### src/rtl/x68k_ldr_sink_if.sv
// Loader download handshake and SDRAM word-write port bundle for x68k_ldr_sink.
// ldr_sum exists only when LDR_CHECKSUM_EN is defined.
interface x68k_ldr_sink_if #(
  parameter int RAM_AW = 24
);
  logic              ldr_aen;
  logic [19:0]       ldr_addr;
  logic [7:0]        ldr_wdat;
  logic              ldr_wr;
  logic              ldr_ack;
  logic              ram_req;
  logic [RAM_AW-1:0] ram_waddr;
  logic [15:0]       ram_wdata;
  logic [1:0]        ram_be;
  logic              ram_ack;
  logic              ldr_idle;
`ifdef LDR_CHECKSUM_EN
  logic [15:0]       ldr_sum;
`endif

  modport master (
    output ldr_aen, ldr_addr, ldr_wdat, ldr_wr, ram_ack,
    input  ldr_ack, ram_req, ram_waddr, ram_wdata, ram_be, ldr_idle
`ifdef LDR_CHECKSUM_EN
    , input ldr_sum
`endif
  );

  modport slave (
    input  ldr_aen, ldr_addr, ldr_wdat, ldr_wr, ram_ack,
    output ldr_ack, ram_req, ram_waddr, ram_wdata, ram_be, ldr_idle
`ifdef LDR_CHECKSUM_EN
    , output ldr_sum
`endif
  );
endinterface

### src/rtl/x68k_ldr_sink.sv
// Loader byte sink: packs ldr_wr byte pairs into big-endian SDRAM word writes.
// Optional byte checksum output is enabled by defining LDR_CHECKSUM_EN.
module x68k_ldr_sink #(
  parameter int                RAM_AW     = 24,
  parameter logic [RAM_AW-1:0] BASE_WADDR = 24'h7F0000
) (
  input  logic           clk_sys_i,
  input  logic           reset_i,
  x68k_ldr_sink_if.slave bus
);

  typedef enum logic [1:0] {
    ST_IDLE  = 2'd0,
    ST_FLUSH = 2'd1,
    ST_WRITE = 2'd2,
    ST_ACK   = 2'd3
  } state_t;

  state_t            state_q;
  logic              pend_v_q;
  logic [18:0]       pend_addr_q;
  logic [7:0]        pend_byte_q;
  logic              ldr_ack_q;
  logic              ram_req_q;
  logic [RAM_AW-1:0] ram_waddr_q;
  logic [15:0]       ram_wdata_q;
  logic [1:0]        ram_be_q;

  logic [18:0]       in_word;
  logic              in_odd;
  logic              flush_go;
  logic              byte_take;

  function automatic logic [RAM_AW-1:0] word_addr(input logic [18:0] wa);
    return BASE_WADDR + RAM_AW'(wa);
  endfunction

  assign in_word  = bus.ldr_addr[19:1];
  assign in_odd   = bus.ldr_addr[0];
  // A pending even byte must go out alone when the next byte cannot pair with it,
  // or when the download window closes with nothing in flight.
  assign flush_go = pend_v_q &
                    ((bus.ldr_wr & ~ldr_ack_q & (~in_odd | (in_word != pend_addr_q))) |
                     (~bus.ldr_wr & ~bus.ldr_aen));
  assign byte_take = ((state_q == ST_IDLE) & ~flush_go & bus.ldr_wr & bus.ldr_aen & ~in_odd) |
                     ((state_q == ST_WRITE) & bus.ram_ack);

  // Handshake FSM with registered ldr_ack and ram_* outputs.
  always_ff @(posedge clk_sys_i) begin
    if (reset_i) begin
      state_q     <= ST_IDLE;
      pend_v_q    <= 1'b0;
      pend_addr_q <= 19'd0;
      pend_byte_q <= 8'h00;
      ldr_ack_q   <= 1'b0;
      ram_req_q   <= 1'b0;
      ram_waddr_q <= '0;
      ram_wdata_q <= 16'h0000;
      ram_be_q    <= 2'b00;
    end else begin
      case (state_q)
        ST_IDLE: begin
          if (flush_go) begin
            state_q     <= ST_FLUSH;
            ram_req_q   <= 1'b1;
            ram_be_q    <= 2'b10;
            ram_wdata_q <= {pend_byte_q, 8'h00};
            ram_waddr_q <= word_addr(pend_addr_q);
          end else if (bus.ldr_wr && bus.ldr_aen && !in_odd) begin
            state_q     <= ST_ACK;
            pend_v_q    <= 1'b1;
            pend_addr_q <= in_word;
            pend_byte_q <= bus.ldr_wdat;
            ldr_ack_q   <= 1'b1;
          end else if (bus.ldr_wr && bus.ldr_aen && in_odd) begin
            // flush_go is clear here, so any pending byte belongs to this word
            state_q     <= ST_WRITE;
            ram_req_q   <= 1'b1;
            ram_be_q    <= pend_v_q ? 2'b11 : 2'b01;
            ram_wdata_q <= {(pend_v_q ? pend_byte_q : 8'h00), bus.ldr_wdat};
            ram_waddr_q <= word_addr(in_word);
          end else begin
            state_q <= ST_IDLE;
          end
        end
        ST_FLUSH: begin
          if (bus.ram_ack) begin
            state_q   <= ST_IDLE;
            ram_req_q <= 1'b0;
            pend_v_q  <= 1'b0;
          end else begin
            state_q <= ST_FLUSH;
          end
        end
        ST_WRITE: begin
          if (bus.ram_ack) begin
            state_q   <= ST_ACK;
            ram_req_q <= 1'b0;
            pend_v_q  <= 1'b0;
            ldr_ack_q <= 1'b1;
          end else begin
            state_q <= ST_WRITE;
          end
        end
        ST_ACK: begin
          if (!bus.ldr_wr) begin
            state_q   <= ST_IDLE;
            ldr_ack_q <= 1'b0;
          end else begin
            state_q <= ST_ACK;
          end
        end
        default: begin
          state_q   <= ST_IDLE;
          ram_req_q <= 1'b0;
          ldr_ack_q <= 1'b0;
        end
      endcase
    end
  end

  assign bus.ldr_ack   = ldr_ack_q;
  assign bus.ram_req   = ram_req_q;
  assign bus.ram_waddr = ram_waddr_q;
  assign bus.ram_wdata = ram_wdata_q;
  assign bus.ram_be    = ram_be_q;
  assign bus.ldr_idle  = (state_q == ST_IDLE) & ~pend_v_q;

`ifdef LDR_CHECKSUM_EN
  logic        aen_q;
  logic [15:0] sum_q;

  // Wrapping byte sum, restarted whenever a new download window opens.
  always_ff @(posedge clk_sys_i) begin
    if (reset_i) begin
      aen_q <= 1'b0;
      sum_q <= 16'h0000;
    end else begin
      aen_q <= bus.ldr_aen;
      if (bus.ldr_aen && !aen_q) begin
        sum_q <= 16'h0000;
      end else if (byte_take) begin
        sum_q <= sum_q + {8'h00, bus.ldr_wdat};
      end else begin
        sum_q <= sum_q;
      end
    end
  end

  assign bus.ldr_sum = sum_q;
`endif

endmodule
### src/flat_wrapper.sv
// flat-port wrapper written by rule: the top's interface ports become plain ports
module x68k_ldr_sink_flat 
#(
  parameter int                RAM_AW     = 24,
  parameter logic [RAM_AW-1:0] BASE_WADDR = 24'h7F0000
)
  (clk_sys_i, reset_i, bus_ldr_aen, bus_ldr_addr, bus_ldr_wdat, bus_ldr_wr, bus_ram_ack, bus_ldr_ack, bus_ram_req, bus_ram_waddr, bus_ram_wdata, bus_ram_be, bus_ldr_idle);
  x68k_ldr_sink_if #(.RAM_AW(RAM_AW)) bus_i ();
  input  logic clk_sys_i;
  input  logic reset_i;
  input wire logic [$bits(bus_i.ldr_aen)-1:0] bus_ldr_aen;
  input wire logic [$bits(bus_i.ldr_addr)-1:0] bus_ldr_addr;
  input wire logic [$bits(bus_i.ldr_wdat)-1:0] bus_ldr_wdat;
  input wire logic [$bits(bus_i.ldr_wr)-1:0] bus_ldr_wr;
  input wire logic [$bits(bus_i.ram_ack)-1:0] bus_ram_ack;
  output wire logic [$bits(bus_i.ldr_ack)-1:0] bus_ldr_ack;
  output wire logic [$bits(bus_i.ram_req)-1:0] bus_ram_req;
  output wire logic [$bits(bus_i.ram_waddr)-1:0] bus_ram_waddr;
  output wire logic [$bits(bus_i.ram_wdata)-1:0] bus_ram_wdata;
  output wire logic [$bits(bus_i.ram_be)-1:0] bus_ram_be;
  output wire logic [$bits(bus_i.ldr_idle)-1:0] bus_ldr_idle;
  assign bus_i.ldr_aen = bus_ldr_aen;
  assign bus_i.ldr_addr = bus_ldr_addr;
  assign bus_i.ldr_wdat = bus_ldr_wdat;
  assign bus_i.ldr_wr = bus_ldr_wr;
  assign bus_i.ram_ack = bus_ram_ack;
  assign bus_ldr_ack = bus_i.ldr_ack;
  assign bus_ram_req = bus_i.ram_req;
  assign bus_ram_waddr = bus_i.ram_waddr;
  assign bus_ram_wdata = bus_i.ram_wdata;
  assign bus_ram_be = bus_i.ram_be;
  assign bus_ldr_idle = bus_i.ldr_idle;
  x68k_ldr_sink #(.RAM_AW(RAM_AW), .BASE_WADDR(BASE_WADDR)) u_core (.clk_sys_i(clk_sys_i), .reset_i(reset_i), .bus(bus_i));
endmodule
### config.mk
export PLATFORM = asap7
export DESIGN_NAME = x68k_ldr_sink_flat
export DESIGN_NICKNAME = d
export VERILOG_FILES = /design/src/rtl/x68k_ldr_sink_if.sv /design/src/rtl/x68k_ldr_sink.sv /design/src/flat_wrapper.sv
export SDC_FILE = /design/constraint.sdc
export NUM_CORES = 1
export LEC_CHECK = 0
export BUFFER_PORTS_ARGS = -buffer_cell BUFx2_ASAP7_75t_R
export CAP_MARGIN = 20
export CORE_MARGIN = 1
export CORE_UTILIZATION = 51
export CORNER = WC
export CTS_CLUSTER_DIAMETER = 8
export DETAILED_ROUTE_END_ITERATION = 10
export GPL_TIMING_DRIVEN = 0
export PLACE_DENSITY = 0.78
export RECOVER_POWER = 25
export SLEW_MARGIN = 20
export SYNTH_ARGS = -nofsm -noshare
export SYNTH_HDL_FRONTEND = slang
export SYNTH_SLANG_ARGS = --single-unit
### constraint.sdc
# times in ps, capacitances in fF
create_clock -name clk_sys_i -period 510 [get_ports clk_sys_i]
set_input_delay 102 -clock clk_sys_i [delete_from_list [all_inputs] [get_ports clk_sys_i]]
set_output_delay 102 -clock clk_sys_i [all_outputs]
set_load 2 [all_outputs]
==> metrics.md <==
| Metric | Value |
|---|---|
| TritonRoute pass-1 iters | `3` |
| Worst EP arrival | `591 ps` |
| Antenna Cells | `0` |
| Die Wd | `12.28 um` |
| Outcome | `finished, violations left` |
| Mean Syn Cell Area | `0.1328 sq um` |
| Slowest cell on the critical path | `DFFHQNx1` |
| Area leader, netlist | `DFFHQNx1` |
| Fin Clk Skew | `10.63 ps` |
| Mapped Area | `53.90 sq um` |
| CTS H-tree depth | `3` |
| Beginning of the critical path | `u_core.pend_addr_q[9]$_SDFFE_PP0P_` |
| Core Rows | `37` |
| Core Box Area | `102.0 sq um` |
| Cts hold-fix bufs | `0` |
| Final period utilization | `101.1%` |
| DR WL/cell | `1.845 um` |
| Min Tclk post-route | `515.7 ps` |
| Clk slew on worst S/H paths | `56 ps` |
| M3 usage | `17.65%` |
| Sum Neg Setup Slack | `-44.79 ps` |
| Failing checks | `negative setup slack` |
| CP max stage delay | `102 ps` |
| Vias/cell | `6.710` |
| Rel. slew slack | `70.65%` |
| Power density over the cells | `4537 mW/mm^2` |
| Global routing's busiest layer | `M2` |
| Post-Syn Instances | `406` |
| Fin. max-slew vios | `0` |
| Max-cap violations | `0` |
| Worst-path cell chain | `XOR2x2 -> AND4x1 -> AND3x2 -> AOI21x1 -> OR4x1 -> BUFx6f -> BUFx12f -> NAND2x1 -> OA211x2 -> BUFx3` |
| Worst-Skew Late Latency | `97 ps` |
| Die Area | `150.8 sq um` |
| Kind of critical path | `reg -> reg` |
| CP required | `585 ps` |
| Synth area leaders | `DFFHQNx1 (38%), OA211x2 (11%), NAND2x1 (9.9%), AOI211x1 (5.8%), BUFx3 (5.7%)` |
| Max frequency | `1939 MHz` |
| Synthesis warning total | `1` |
| Maximum vdd ir drop | `2.095 mV` |
| Routed WL | `1096 um` |
| CTS tree | `done` |
| Syn nets | `439` |
| Min-delay src | `bus_ram_ack` |
| Startpoint Class | `flip-flop` |
| Worst setup margin | `-5.665 ps` |
| Post-synth cell types | `30` |
| Post-detail-place hpwl | `798.6 um` |
| R2R setup slack | `-6 ps` |
| Port Buffer Count | `77` |
| Total GRT Usage | `8.950%` |
| RSZ-0062 raised after global routing | `true` |
| Die height | `12.28 um` |
| Vias in the first global route | `3744` |
| Number of hold violations in the final report | `0` |
| Total number of vias | `3986` |
| Antenna-violating nets left | `0` |
| Leakage | `955.6 nW` |
| CTS Root Cell | `BUFx2` |
| Tightest Pin Transition | `93.92 ps` |
| Residual DRC | `0` |
| Crit Path Max Fanout | `10` |
| CTS Buf Count | `9` |
| Largest net degree at the start of global routing | `12` |
| Post-synthesis sequential area ratio | `38.41%` |
| Synth top area share | `38.41%` |
| FF-to-FF Start | `u_core.pend_addr_q[9]$_SDFFE_PP0P_` |
| First-pass GRT wire length | `1752 um` |
| Clock Path Buffers | `2` |
| GRT overflow | `0` |
| Synthesized flop and latch total | `71` |
| Worst Hold Class | `in -> reg` |
| Starting density of the core | `52.87%` |
| M2 capacity usage during global routing | `20.36%` |
| Area Overhead vs Synth | `23.05%` |
| IO Pins | `78` |
| Share of cells above drive strength 1 | `52.31%` |
| Pwr Total | `0.0003009 W` |
| Drt initial violations | `60` |
| CP Capture Type | `flip-flop` |
| RD Place Congestion | `0.5423` |
| Final nets | `549` |
| CTS sink cnt | `71` |
| M4 GRT Util | `2.978%` |
| Finish-stage setup viols | `17` |
==> layout make-up <==
cell class,instances,area (sq um)
Tap cell,74,2.158
Clock buffer,14,1.648
Timing Repair Buffer,102,7.771
Sequential cell,71,20.70
Clock inverter,1,0.07290
Inverter,45,1.968
Multi-Input combinational cell,227,25.49
Fill cell,560,35.63
Buffer,60,6.517
==> flip-flops by register name, indices dropped and copies added (netlist names) <==
signal                cells
u_core.pend_v_q           1
u_core.bus.ram_req        1
u_core.bus.ram_be         2
u_core.bus.ldr_ack        1
u_core.pend_byte_q        8
u_core.bus.ram_waddr     21
u_core.pend_addr_q       19
u_core.bus.ram_wdata     16
u_core.state_q            2
==> placed cells by master, fill, tap and decap left out, types with 12 or more instances in the layout <==
| cell type | instances |
|---|---|
| BUFx2 | 125 |
| DFFHQNx1 | 71 |
| NAND2x1 | 59 |
| OA211x2 | 49 |
| INVx1 | 45 |
| BUFx3 | 29 |
| AOI211x1 | 18 |
| XOR2x2 | 15 |
| AOI21x1 | 13 |
| AND2x2 | 13 |
| BUFx6f | 12 |
==> metrics by stage <==
stage	hold slack [ps]	instance area (sq um)	worst slack [ps]	instances	util [%]
final	49.39	66.32	-5.665	594	65.05
after global placement	85.22	61.67	-61.33	557	60.49
after detailed placement	84.73	61.67	-65.63	557	60.49
after CTS	45.04	65.10	-5.567	586	63.85
after global routing	41.56	66.32	-20.02	594	65.05
after floorplan	82.47	53.90	-12.28	406	-
==> cell usage after synthesis <==
library cell,n
AOI21x1,13
XOR2x2,15
OA22x2,2
AND4x1,5
AO22x1,1
OR3x1,9
OR2x2,4
AND2x2,13
BUFx2,21
INVx1,45
OAI21x1,1
BUFx3,35
AO32x1,9
NAND3x1,1
AND3x2,1
AND4x2,1
BUFx12f,2
OA211x2,49
AOI211x1,18
DFFHQNx1,71
NAND2x1,61
BUFx6f,6
NOR2x1,1
AND3x1,1
XOR2x1,1
AND5x1,1
OR4x1,2
AOI22x1,2
OA21x2,6
AO21x1,9
==> worst paths after layout <==
kind | end | cells after the start
max | u_core.pend_addr_q[13]$_SDFFE_PP0P_ | 10
min | u_core.pend_v_q$_SDFFE_PP0P_ | 3
max reg2reg | u_core.pend_addr_q[13]$_SDFFE_PP0P_ | 10
min reg2reg | u_core.bus.ram_waddr[3]$_SDFFE_PP0P_ | 1
==> metal layers <==
metal  part of all wire, %  vias to the layer above  wire (um)
M5                     3.9                        0         43
M7                       0                        -          0
M6                       0                        0          0
M3                      48                      257        526
M2                      38                     2108        417
M1                       -                     1563          -
M4                     9.9                       58        108
==> report_power, final <==
part | internal, W | switching (W) | leakage [nW] | total, W
logic | 0.0000361 | 0.0000298 | 740 | 0.0000667
registers | 0.000140 | 0.00000465 | 185 | 0.000145
clock network | 0.0000456 | 0.0000438 | 29.8 | 0.0000894
total | 0.000222 | 0.0000783 | 956 | 0.000301
==> kinds of logic (layout without fill, tap and decap cells) <==
group / Yosys count / after routing / synth area share, %
AOI/OAI and AO/OA: 110 / 110 / 25.34
buffers and inverters: 109 / 222 / 14.77
and+or+nand+nor: 100 / 101 / 16.69
DFF: 71 / 71 / 38.41
xor gates and xnor gates: 16 / 16 / 4.788
==> worst max-delay path, delay by kind of cell, from the launching register on <==
kind / cells / cell delay (ps)
buffers and inverters: 3 / 99
AO/OA/AOI/OAI: 2 / 64
AND/OR/NAND/NOR: 4 / 165
flip-flops: 1 / 102
XOR/XNOR: 1 / 60
==> timing repair <==
item / CTS / global route
cloned: 1 / 2
pin swaps: 10 / 14
setup endpoints to repair: 67 / 61
resized for setup: 11 / 14
setup buffers: 15 / 8
Note: power is estimated with default switching activity, not from simulation.
